<file path="src/rtl/n_mac_ctrl.sv">
// n_mac_ctrl: issue controller for a MULT_LAT-deep float multiplier array.
// It reads operand beats from the buffers under downstream credit control and
// tracks in-flight beats with a valid shift register, so it can flag the final
// output beat and signal job completion.
// Optional feature: define MCTRL_ABORT_EN to add the abort input and the
// aborted output. The default build (macro undefined) has neither port.
module n_mac_ctrl #(
  parameter int MULT_LAT = 4,
  parameter int LEN_W    = 16,
  parameter int CREDITS  = 8
) (
  input  logic             mult_clk,
  input  logic             rst_n,
  input  logic             start,
  input  logic [LEN_W-1:0] vec_len,
  input  logic             credit_ret,
`ifdef MCTRL_ABORT_EN
  input  logic             abort,
  output logic             aborted,
`endif
  output logic             rd_en,
  output logic [LEN_W-1:0] rd_addr,
  output logic             out_vld,
  output logic             out_last,
  output logic             busy,
  output logic             done
);

  // Operand read adds one cycle ahead of the multiplier lanes.
  localparam int SR_N = MULT_LAT + 1;
  localparam int CW   = $clog2(CREDITS + 1);
  localparam logic [CW-1:0]    CRED_MAX = CREDITS[CW-1:0];
  localparam logic [CW-1:0]    ONE_C    = 1;
  localparam logic [LEN_W-1:0] ONE_L    = 1;

  typedef enum logic [1:0] {
    S_IDLE  = 2'd0,
    S_ISSUE = 2'd1,
    S_DRAIN = 2'd2,
    S_DONE  = 2'd3
  } state_t;

  state_t           r_state;
  logic [LEN_W-1:0] r_len;
  logic [LEN_W-1:0] r_addr;
  logic [CW-1:0]    r_credits;
  logic [SR_N-1:0]  r_vld_sr;
  logic [SR_N-1:0]  r_last_sr;
  logic             r_done;

  logic             w_abort;
  logic             w_issue_ok;
  logic             w_last_issue;
  logic             w_pipe_empty;

`ifdef MCTRL_ABORT_EN
  logic r_abort_job;
  logic r_aborted;

  // Abort only has meaning while beats are still being issued.
  assign w_abort = abort && (r_state == S_ISSUE);
`else
  assign w_abort = 1'b0;
`endif

  // A beat is issued whenever the job is issuing and a downstream slot is free.
  assign w_issue_ok   = (r_state == S_ISSUE) && (r_credits != '0) && !w_abort;
  assign w_last_issue = w_issue_ok && (r_addr == (r_len - ONE_L));
  // Everything but the output stage clear: after this edge the pipe is empty.
  assign w_pipe_empty = (r_vld_sr[SR_N-2:0] == '0);

  // Job sequencing: accept, issue, wait for in-flight beats, then report.
  always_ff @(posedge mult_clk or negedge rst_n) begin
    if (!rst_n) begin
      r_state <= S_IDLE;
      r_addr  <= '0;
      r_done  <= 1'b0;
    end else begin
      r_done <= (r_state == S_DONE);
      case (r_state)
        S_IDLE: begin
          if (start) begin
            r_addr  <= '0;
            r_state <= (vec_len == '0) ? S_DONE : S_ISSUE;
          end
        end
        S_ISSUE: begin
          if (w_abort) begin
            r_state <= S_DRAIN;
          end else if (w_issue_ok) begin
            r_addr <= r_addr + ONE_L;
            if (w_last_issue) begin
              r_state <= S_DRAIN;
            end
          end
        end
        S_DRAIN: begin
          if (w_pipe_empty) begin
            r_state <= S_DONE;
          end
        end
        S_DONE: begin
          r_state <= S_IDLE;
        end
        default: begin
          r_state <= S_IDLE;
        end
      endcase
    end
  end

  // Job length is pure data: captured on acceptance, no reset needed.
  always_ff @(posedge mult_clk) begin
    if ((r_state == S_IDLE) && start) begin
      r_len <= vec_len;
    end
  end

  // Downstream slot accounting; a return while already full is dropped.
  always_ff @(posedge mult_clk or negedge rst_n) begin
    if (!rst_n) begin
      r_credits <= CRED_MAX;
    end else begin
      case ({w_issue_ok, credit_ret})
        2'b10:   r_credits <= r_credits - ONE_C;
        2'b01:   if (r_credits != CRED_MAX) r_credits <= r_credits + ONE_C;
        default: r_credits <= r_credits;
      endcase
    end
  end

  // In-flight tracking runs free of the FSM: every issued beat emerges.
  always_ff @(posedge mult_clk or negedge rst_n) begin
    if (!rst_n) begin
      r_vld_sr  <= '0;
      r_last_sr <= '0;
    end else begin
      r_vld_sr  <= {r_vld_sr[SR_N-2:0], w_issue_ok};
      r_last_sr <= {r_last_sr[SR_N-2:0], w_last_issue};
    end
  end

`ifdef MCTRL_ABORT_EN
  // Remember whether the current job was cut short.
  always_ff @(posedge mult_clk or negedge rst_n) begin
    if (!rst_n) begin
      r_abort_job <= 1'b0;
    end else if ((r_state == S_IDLE) && start) begin
      r_abort_job <= 1'b0;
    end else if (w_abort) begin
      r_abort_job <= 1'b1;
    end
  end

  // aborted is reported in the same cycle as the done pulse.
  always_ff @(posedge mult_clk or negedge rst_n) begin
    if (!rst_n) begin
      r_aborted <= 1'b0;
    end else begin
      r_aborted <= (r_state == S_DONE) && r_abort_job;
    end
  end

  assign aborted = r_aborted;
`endif

  assign rd_en    = w_issue_ok;
  assign rd_addr  = r_addr;
  assign out_vld  = r_vld_sr[SR_N-1];
  assign out_last = r_last_sr[SR_N-1];
  assign busy     = (r_state != S_IDLE);
  assign done     = r_done;

endmodule
</file>
<file path="config.mk">
export PLATFORM = asap7
export DESIGN_NAME = n_mac_ctrl
export DESIGN_NICKNAME = d
export VERILOG_FILES = /design/src/rtl/n_mac_ctrl.sv
export SDC_FILE = /design/constraint.sdc
export NUM_CORES = 1
export LEC_CHECK = 0
export BUFFER_PORTS_ARGS = -buffer_cell BUFx2_ASAP7_75t_R
export CELL_PAD_IN_SITES_DETAIL_PLACEMENT = 0
export CELL_PAD_IN_SITES_GLOBAL_PLACEMENT = 1
export CORE_MARGIN = 2.5
export CORE_UTILIZATION = 33
export CORNER = BC
export CTS_BUF_LIST = BUFx2_ASAP7_75t_R BUFx4_ASAP7_75t_R BUFx8_ASAP7_75t_R
export DETAILED_ROUTE_END_ITERATION = 10
export GPL_TIMING_DRIVEN = 1
export PLACE_DENSITY = 0.71
export RECOVER_POWER = 25
export SLEW_MARGIN = 10
export SYNTH_ARGS = -nofsm -noshare
export SYNTH_HDL_FRONTEND = slang
export SYNTH_SLANG_ARGS = --single-unit
</file>
<file path="constraint.sdc">
# times in ps, capacitances in fF
create_clock -name mult_clk -period 620 [get_ports mult_clk]
set_input_delay 124 -clock mult_clk [delete_from_list [all_inputs] [get_ports mult_clk]]
set_output_delay 124 -clock mult_clk [all_outputs]
set_load 1 [all_outputs]
</file>
==> results of run 1 <==
==> cells by family (layout without fill, tap and decap cells) <==
family,count (synthesis),in the layout
simple gates,114,114
buf+inv,58,93
compound gates,56,56
flops,49,49
xor+xnor,23,23
fa+ha+maj,2,2
other cells,1,33
==> state kept, by name (all words and copies together) (netlist names) <==
register and flops:
r_len 16, rd_addr 16, r_last_sr 5, r_vld_sr 5, r_credits 4, r_state 2, done 1
==> worst max-delay path by stage <==
stage,start,endpoint,slack [ps],cells after the start
after floorplan,r_credits[0]$_DFFE_PN0P_,r_credits[3]$_DFFE_PN1P_,360,11
after global placement,r_state[1]$_DFFE_PN0P_,rd_en,331,4
after detailed placement,credit_ret,r_credits[3]$_DFFE_PN1P_,328,9
after CTS,r_state[1]$_DFFE_PN0P_,rd_en,278,4
after global routing,r_state[1]$_DFFE_PN0P_,rd_en,268,4
final,r_state[1]$_DFFE_PN0P_,rd_en,280,4
==> layout make-up <==
cell class                 instances  area, um2  share of cell area (%)
tap                               80       2.33                    4.88
tie                               33       1.44                    3.02
clock buffer                       6      0.583                    1.22
clock inverter                     2      0.102                   0.214
timing repair buffer              40       2.92                    6.11
sequential                        49       17.2                    36.0
inverter                          45       2.00                    4.18
multi-input combinational        195       21.2                    44.4
==> metal layers <==
layer,part of all wire (%),routed length [um]
M2,39,331
M4,11,89
M5,3.3,28
M3,47,397
M7,0,0
M6,0,0
==> worst reg2reg max path, stage delays in order (launching register included) <==
cell	delay, ps
DFFASRHQNx1_ASAP7_75t_R	64
INVx1_ASAP7_75t_R	14
OR3x1_ASAP7_75t_R	49
NAND2x1_ASAP7_75t_R	37
FAx1_ASAP7_75t_R	20
INVx1_ASAP7_75t_R	14
FAx1_ASAP7_75t_R	21
INVx1_ASAP7_75t_R	15
AND3x1_ASAP7_75t_R	20
AO21x1_ASAP7_75t_R	12
AO21x1_ASAP7_75t_R	13
==> synth_stat cells (all sizes together) <==
cell | n | share of area (%)
OAI21 | 4 | 1.1
INV | 45 | 4.8
NOR3 | 2 | 0.77
TIEHI | 1 | 0.11
AOI221 | 1 | 0.49
AO21 | 30 | 6.3
OR4 | 8 | 2.0
NAND2 | 12 | 2.5
FA | 2 | 0.98
DFFHQN | 16 | 11
AND3 | 19 | 4.0
OR2 | 9 | 2.1
OA21 | 9 | 2.2
XOR2 | 11 | 4.2
NAND3 | 2 | 0.77
AND5 | 7 | 2.4
XNOR2 | 12 | 4.7
OA211 | 3 | 0.84
AOI21 | 5 | 1.4
AO31 | 2 | 1.1
OR3 | 15 | 3.2
BUF | 13 | 2.8
AND4 | 12 | 3.2
OR5 | 2 | 0.56
AOI211 | 1 | 0.42
OA33 | 1 | 0.35
DFFASRHQN | 33 | 30
NOR2 | 17 | 3.6
AND2 | 9 | 1.9
==> metrics by stage <==
step                      cells  setup slack (ps)
after floorplan             335               360
after global placement      442               331
after detailed placement    442               328
after CTS                   450               278
after global routing        450               268
final                       450               280
==> power by group <==
part / switching [W] / internal, W
logic: 0.000128 / 0.000167
clock network: 0.0000377 / 0.0000225
registers: 0.0000588 / 0.000167
==> cells in the final DEF (no fill, tap or decap), types with 8 or more instances in the layout <==
cell type / count
INVx1_ASAP7_75t_R: 45
BUFx2_ASAP7_75t_R: 41
DFFASRHQNx1_ASAP7_75t_R: 33
TIEHIx1_ASAP7_75t_R: 33
AO21x1_ASAP7_75t_R: 30
AND3x1_ASAP7_75t_R: 19
NOR2x1_ASAP7_75t_R: 17
DFFHQNx1_ASAP7_75t_R: 16
OR3x1_ASAP7_75t_R: 15
NAND2x1_ASAP7_75t_R: 12
XNOR2x2_ASAP7_75t_R: 11
XOR2x2_ASAP7_75t_R: 11
AND2x2_ASAP7_75t_R: 9
OA21x2_ASAP7_75t_R: 9
OR2x2_ASAP7_75t_R: 8
OR4x1_ASAP7_75t_R: 8
==> run metrics, run 1 <==
Worst Hold Path EP r_last_sr[2]$_DFF_PN0_; M3 GRT Util 7.75%; insertion delay of the later-clocked pin in the worst-skew pair 44 ps; Placer Congestion 0.542; gate count of the mapped netlist 303; total negative slack 0 ps; overall fraction of global-route tracks in use 3.97%; cell area reported after detailed placement 47.1 um2; final layout net count 391; min cycle time layout 340 ps; endpoint kind of the worst setup timing path output pin; upper clock frequency limit 2.94 GHz; Resize count post-CTS 0; largest net degree at the start of global routing 34; Design Area, Final 47.8 um2; total clock buffers created by CTS 5; worst hold path class flip-flop to flip-flop; diode count 0; count of filler cells inserted in the layout 648; initial drt markers 73; arrival time of the worst setup path 216 ps; clk sink count 49; fraction of layout cells with a size suffix above 1 29.7%; adder and majority cell fraction of the synthesized area 0.981%; via count of the first global-routing pass 2675; post-CTS setup repair buffer count 0; final worst path period share 54.9%; post-route DRC violation count 0; detailed-placement wirelength estimate 677 um; standard-cell row count 40; number of buffers inserted by hold repair at cts 0; r2r setup slk 330 ps; post-layout utilization of the core 39.6%; number of buffers inserted by port buffering 40; Reg clk slew, reported paths 21 ps; wire length of the first global-routing pass 1350 um; Vias 2800; setup repair after global routing missed its margin no; Reg2Reg Capture Point r_credits[3]$_DFFE_PN1P_; M4 usage 2.11%; busiest layer in global routing M2; cell with the largest stage delay on the worst path DFFASRHQNx1_ASAP7_75t_R; Relative slew margins 43.1%; number of H-tree levels 2; remaining antenna violation count 0; number of ports placed on the die boundary 41; sequence of cells on the critical path INVx1 > OR3x1 > INVx3 > BUFx2; complex-gate fraction of the synthesized area 14.3%; worst hold-check slack 30.5 ps; Die Ht 16.2 um; Worst-Margin Slew 182 ps; Final Setup Violations 0; buffer depth of the longest clock path 2; Peak VDD IR 3460 uV; clock root cell BUFx4_ASAP7_75t_R; maximum clock skew at final layout 3.67 ps; required time of the critical path 496 ps; Seq cells post-synth 49; die width 16.2 um; largest incremental delay on the critical path 64 ps; drt via density 6.22; combined area of all synthesized cells 41.6 um2; total iterations of the first detailed-routing run 3; crit-path max FO 13; mean post-synth cell area 0.137 um2; area delta synth->final 14.8%; Core Region 121 um2; Yosys warnings 1; number of buffers and inverters on the critical path 3; total global routing overflow 0; main combinational cell family by area after synthesis simple AND/OR/NAND/NOR gates; Simple-Gate Fraction of Synth Area 26.8%; number of cells on the worst reg-to-reg path 10; Final Slew Violations 0; Die Area 263 um2; TritonCTS clock tree done; total power consumption of the routed design 0.000581 W; cell leakage power 25.8 nW; R2R Path Start r_state[1]$_DFFE_PN0P_; count of endpoints failing hold in the final timing report 0; cell family with the largest share of critical-path delay flip-flops; Post-Route WL 846 um; M2 track demand over resource 8.39%; Setup CP Type flip-flop to output pin; mean routed wirelength per cell 1.88 um; xor and xnor area share after synthesis 8.90%; starting density of the core 34.5%; Hold Startpoint r_last_sr[1]$_DFF_PN0_; share of synthesized area occupied by flip-flops and latches 41.3%; hold path cells 1; nature of the critical path startpoint flip-flop; pwr/cell area 12200 mW/mm2; result of the run finished clean; MaxCap Viol Count 0; post-synthesis cell type count 36
(Power assumes the default switching activity.)
==> run 2, diff against run 1 <==
PLACE_DENSITY = 0.73   (was 0.71)
clock period = 270 ps   (was 620 ps; I/O delays follow)
==> run 2 against run 1 <==
Via count is 1.7% higher. Die area stayed put. Largest cell class unchanged. Critical path type unchanged. Final area is 0.95% higher. Worst setup slack worse by 260 ps. Clock power is 130% higher. Highest routed layer unchanged. Total power is 130% higher. Sequential share of layout area is 0.34 points lower. Core utilization is 0.37 points higher. First-iteration DRC count is 42% higher. Register-to-register slack worse by 300 ps. Clock skew is 0.092 ps lower. Critical path depth is 1 higher.
==> run metrics, run 2 (synthesis gave the netlist of run 1 again) <==
result of the run finished clean; cell with the largest stage delay on the worst path DFFASRHQNx1_ASAP7_75t_R; nature of the critical path startpoint flip-flop; Peak VDD IR 9470 uV (+170%); buffer depth of the longest clock path 2 (unchanged); highest-count cells in the layout ignoring fill and taps INVx1_ASAP7_75t_R (44), BUFx2_ASAP7_75t_R (41), DFFASRHQNx1_ASAP7_75t_R (33), TIEHIx1_ASAP7_75t_R (33), AO21x1_ASAP7_75t_R (30); number of buffers and inverters on the critical path 3 (unchanged); total global routing overflow 0 (unchanged); arrival time of the worst setup path 197 ps (-20 ps); cell family with the largest share of critical-path delay buffers and inverters; post-layout utilization of the core 39.9% (+0.37 points); Post-Route WL 850 um (+0.47%); Worst-Margin Slew 113 ps (-69.5 ps); die width 16.2 um (unchanged); number of buffers inserted by port buffering 40 (unchanged); wire length of the first global-routing pass 1370 um (+2.0%); crit-path max FO 12 (-1); diode count 0 (unchanged); remaining antenna violation count 0 (unchanged); M3 wire len 399 um (+0.50%); TritonCTS clock tree done; number of ports placed on the die boundary 41 (unchanged); count of filler cells inserted in the layout 621 (-4.2%); pwr/cell area 27900 mW/mm2 (+130%); largest incremental delay on the critical path 52 ps (-12 ps); Final Setup Violations 0 (unchanged); sequence of cells on the critical path AND4x1 > OR3x1 > BUFx3 > INVx3 > BUFx2; standard-cell row count 40 (unchanged); final worst path period share 92.9%; insertion delay of the later-clocked pin in the worst-skew pair 44 ps (about the same); largest net degree at the start of global routing 34 (unchanged); detailed-placement wirelength estimate 681 um (+0.52%); clock root cell BUFx4_ASAP7_75t_R; Resize count post-CTS 0 (unchanged); Setup CP Type flip-flop to output pin; starting density of the core 34.5% (unchanged); area delta synth->final 15.9%; final layout net count 396 (+1.3%); wl on M2 329 um (-0.60%); Die Area 263 um2 (unchanged); Final Slew Violations 0 (unchanged); post-CTS setup repair buffer count 0 (unchanged); clk sink count 49 (unchanged); Design Area, Final 48.2 um2 (+0.95%); Placer Congestion 0.537 (-0.87%); number of buffers inserted by hold repair at cts 0 (unchanged); total negative slack 0 ps (unchanged); total power consumption of the routed design 0.00134 W (+130%); cell area reported after detailed placement 47.5 um2 (+0.93%); Die Ht 16.2 um (unchanged); Relative slew margins 64.8% (+22 points); overall fraction of global-route tracks in use 3.98% (+0.0094 points); mean routed wirelength per cell 1.87 um (-0.63%); setup repair after global routing missed its margin no; initial drt markers 104 (+42%); endpoint kind of the worst setup timing path output pin; number of H-tree levels 2 (unchanged); worst hold path class input port to flip-flop; post-route DRC violation count 0 (unchanged); count of endpoints failing hold in the final timing report 0 (unchanged); drt via density 6.26 (+0.56%); total clock buffers created by CTS 5 (unchanged); total iterations of the first detailed-routing run 2 (-1); maximum clock skew at final layout 3.58 ps (-0.0924 ps); upper clock frequency limit 3.99 GHz; required time of the critical path 216 ps (-280 ps); fraction of layout cells with a size suffix above 1 30.9% (+1.2 points); Core Region 121 um2 (unchanged); Reg clk slew, reported paths 22 ps (about the same); MaxCap Viol Count 0 (unchanged); min cycle time layout 251 ps; leading cell type in the layout, fill and taps excluded INVx1_ASAP7_75t_R; cell leakage power 26.4 nW (+2.1%); Vias 2847 (+1.7%); via count of the first global-routing pass 2741 (+2.5%); sum of M4 wire segment lengths after detailed routing 94 um (+5.6%)
[run 2: metrics by stage]
stage          cells  hold slack [ps]  worst slack, ps
6_report         455             21.2             19.1
4_1_cts          455             21.5             19.0
2_1_floorplan    335             28.2             9.56
5_1_grt          455             19.4             11.9
3_5_place_dp     447             31.4             32.3
3_3_place_gp     447             31.2             38.4
[run 2: cell type report]
| cell class | count | area (um2) | share of cell area, % |
|---|---|---|---|
| clock buffers | 6 | 0.583 | 1.21 |
| clock inverters | 2 | 0.117 | 0.242 |
| inverters | 45 | 2.00 | 4.14 |
| multi-input cells | 195 | 21.2 | 44.0 |
| flip-flops and latches | 49 | 17.2 | 35.6 |
| well taps | 80 | 2.33 | 4.84 |
| tie cells | 33 | 1.44 | 2.99 |
| repair buffers | 45 | 3.35 | 6.95 |
[run 2: worst reg2reg max path, stage by stage, from the launching register on]
cell and delay (ps):
DFFASRHQNx1_ASAP7_75t_R 52, AND4x1_ASAP7_75t_R 19, OR3x1_ASAP7_75t_R 24, BUFx3_ASAP7_75t_R 23, INVx3_ASAP7_75t_R 18, AND5x1_ASAP7_75t_R 31
AND3x1_ASAP7_75t_R 19, AND4x2_ASAP7_75t_R 26, OR2x6_ASAP7_75t_R 16
[run 2: worst paths after layout]
kind,startpoint,end,slack (ps),cells after the start
max,r_credits[0]$_DFFE_PN0P_,rd_en,19,5
min,vec_len[9],r_len[9]$_DFFE_PP_,21,2
max reg2reg,r_credits[0]$_DFFE_PN0P_,r_state[1]$_DFFE_PN0P_,30,8
min reg2reg,r_last_sr[2]$_DFF_PN0_,r_last_sr[3]$_DFF_PN0_,31,1
max in group asynchronous,rst_n,r_credits[3]$_DFFE_PN1P_,200,1
min in group asynchronous,rst_n,r_credits[1]$_DFFE_PN0P_,25,1
[run 2: routing by layer]
layer | track usage, % | vias up | share of wire [%]
M7 | 0 | - | 0
M4 | 2.23 | 27 | 11
M2 | 8.48 | 1578 | 39
M1 | - | 1125 | -
M3 | 7.67 | 117 | 47
M6 | 0 | 0 | 0
M5 | 1.05 | 0 | 3.2
[run 2: where the power goes]
part / leakage [nW] / internal (W) / switching (W) / total, W
clock network: 0.489 / 0.0000519 / 0.0000892 / 0.000141
logic: 19.7 / 0.000390 / 0.000300 / 0.000690
registers: 6.14 / 0.000384 / 0.000129 / 0.000514
total: 26.4 / 0.000827 / 0.000518 / 0.00134
==> run 3, diff against run 2 <==
CORE_ASPECT_RATIO = 1.5   (was not set)
==> run 3 against run 2 <==
Fmax decreased by 0.42%. Flip-flop and latch count is the same. Die area up 0.87%. Worst setup slack lost 1.1 ps. First-iteration DRC count fell by 47%. Register-to-register slack worse by 2 ps. Non-clock buffer count rose by 1. Via count decreased by 0.35%. Largest power group unchanged.
==> run metrics, run 3 (synthesis gave the netlist of run 1 again) <==
result of the run finished clean; remaining antenna violation count 0 (unchanged); clk sink count 49 (unchanged); fraction of layout cells with a size suffix above 1 31.1% (+0.18 points); Final Slew Violations 0 (unchanged); endpoint kind of the worst setup timing path output pin; initial drt markers 55 (-47%); Post-Route WL 904 um (+6.4%); post-route DRC violation count 0 (unchanged); pwr/cell area 27700 mW/mm2 (-0.64%); MaxCap Viol Count 0 (unchanged); cell family with the largest share of critical-path delay buffers and inverters; total global routing overflow 0 (unchanged); TritonCTS clock tree done; nature of the critical path startpoint flip-flop; total clock buffers created by CTS 5 (unchanged); Resize count post-CTS 0 (unchanged); number of buffers and inverters on the critical path 3 (unchanged); number of buffers inserted by hold repair at cts 0 (unchanged); Core Region 123 um2 (+2.1%); Peak VDD IR 5670 uV (-40%); number of ports placed on the die boundary 41 (unchanged); Worst-Margin Slew 110 ps (-2.91 ps); Setup CP Type flip-flop to output pin; maximum clock skew at final layout 3.10 ps (-0.478 ps); required time of the critical path 216 ps (about the same); Die Area 266 um2 (+0.87%); arrival time of the worst setup path 198 ps (about the same); standard-cell row count 50 (+25%); number of buffers inserted by port buffering 40 (unchanged); post-CTS setup repair buffer count 0 (unchanged); count of endpoints failing hold in the final timing report 0 (unchanged); highest-count cells in the layout ignoring fill and taps INVx1_ASAP7_75t_R (44), BUFx2_ASAP7_75t_R (43), DFFASRHQNx1_ASAP7_75t_R (33), TIEHIx1_ASAP7_75t_R (33), AO21x1_ASAP7_75t_R (30); total iterations of the first detailed-routing run 4 (+2); area delta synth->final 17.6%; final worst path period share 93.3% (+0.40 points); clock root cell BUFx4_ASAP7_75t_R; sequence of cells on the critical path AND4x1 > OR3x1 > BUFx3 > INVx3 > BUFx2; Vias 2837 (-0.35%); Relative slew margins 65.7% (+0.91 points); Placer Congestion 0.535 (-0.47%); Final Setup Violations 0 (unchanged); final layout net count 397 (+0.25%); drt via density 5.96 (-4.7%); upper clock frequency limit 3.97 GHz (-0.42%); flip-flop and latch area 17.2 um2 (unchanged); setup repair after global routing missed its margin no; overall fraction of global-route tracks in use 4.16% (+0.18 points); starting density of the core 33.8% (-0.69 points); diode count 0 (unchanged); largest incremental delay on the critical path 53 ps (about the same); post-layout utilization of the core 39.7% (-0.24 points); Multi-input gate area 21.2 um2 (unchanged); Reg clk slew, reported paths 19 ps (-2 ps); total negative slack 0 ps (unchanged); count of filler cells inserted in the layout 656 (+5.6%); via count of the first global-routing pass 2712 (-1.1%); detailed-placement wirelength estimate 729 um (+7.1%); number of H-tree levels 2 (unchanged); largest net degree at the start of global routing 34 (unchanged); mean routed wirelength per cell 1.90 um (+1.7%); min cycle time layout 252 ps (+1.07 ps); insertion delay of the later-clocked pin in the worst-skew pair 44 ps (about the same); cell leakage power 26.5 nW (+0.66%); Die Ht 18.7 um (+16%); buffer depth of the longest clock path 2 (unchanged); die width 14.2 um (-13%); wire length of the first global-routing pass 1390 um (+1.4%); crit-path max FO 12 (unchanged); worst hold path class input port to flip-flop; cell with the largest stage delay on the worst path DFFASRHQNx1_ASAP7_75t_R; leading cell type in the layout, fill and taps excluded INVx1_ASAP7_75t_R
-- run 3: worst paths after layout --
check / start / end / slack [ps] / cells after the start
hold reg to reg: r_last_sr[0]$_DFF_PN0_ / r_last_sr[1]$_DFF_PN0_ / 31 / 1
hold / removal: vec_len[8] / r_len[8]$_DFFE_PP_ / 23 / 2
max in group asynchronous: rst_n / r_credits[3]$_DFFE_PN1P_ / 198 / 1
setup / recovery: r_credits[0]$_DFFE_PN0P_ / rd_en / 18 / 5
setup reg to reg: r_credits[0]$_DFFE_PN0P_ / r_state[1]$_DFFE_PN0P_ / 28 / 8
min in group asynchronous: rst_n / r_credits[1]$_DFFE_PN0P_ / 28 / 1
-- run 3: power by group --
group | internal (W) | switching (W) | total [W]
sequential | 0.000385 | 0.000131 | 0.000516
clock | 0.0000588 | 0.0000839 | 0.000143
combinational | 0.000392 | 0.000305 | 0.000697
-- run 3: per-stage QoR --
stage	std cells	instance area [um2]	worst slack [ps]	hold WS, ps	power [W]
6_report	476	48.9	18.0	23.1	0.00136
5_1_grt	476	48.9	10.8	20.9	0.00141
4_1_cts	476	48.9	17.6	21.9	0.00136
2_1_floorplan	335	43.0	9.56	28.2	0.00113
3_3_place_gp	468	48.2	37.0	31.2	0.00122
3_5_place_dp	468	48.2	33.3	31.3	0.00122
-- run 3: final cells by class --
cell class | count | share of cell area [%]
inverter | 45 | 4.08
timing repair buffer | 46 | 7.03
sequential | 49 | 35.1
clock buffer | 8 | 1.49
tap | 100 | 5.96
tie | 33 | 2.95
multi-input combinational | 195 | 43.4
-- run 3: metal layers --
layer / vias to the layer above / GRT usage (%) / wire length (um)
M1: 1126 / - / -
M2: 1570 / 7.44 / 302
M3: 102 / 9.30 / 489
M4: 37 / 1.36 / 56
M5: 2 / 1.95 / 56
M6: 0 / 0 / 0
M7: - / 0 / 0
-- run 3: worst reg2reg max path, stage delays in order, from the launching register on --
cell	delay, ps
DFFASRHQNx1_ASAP7_75t_R	53
AND4x1_ASAP7_75t_R	19
OR3x1_ASAP7_75t_R	24
BUFx3_ASAP7_75t_R	23
INVx3_ASAP7_75t_R	18
AND5x1_ASAP7_75t_R	31
AND3x1_ASAP7_75t_R	19
AND4x2_ASAP7_75t_R	26
OR2x6_ASAP7_75t_R	16
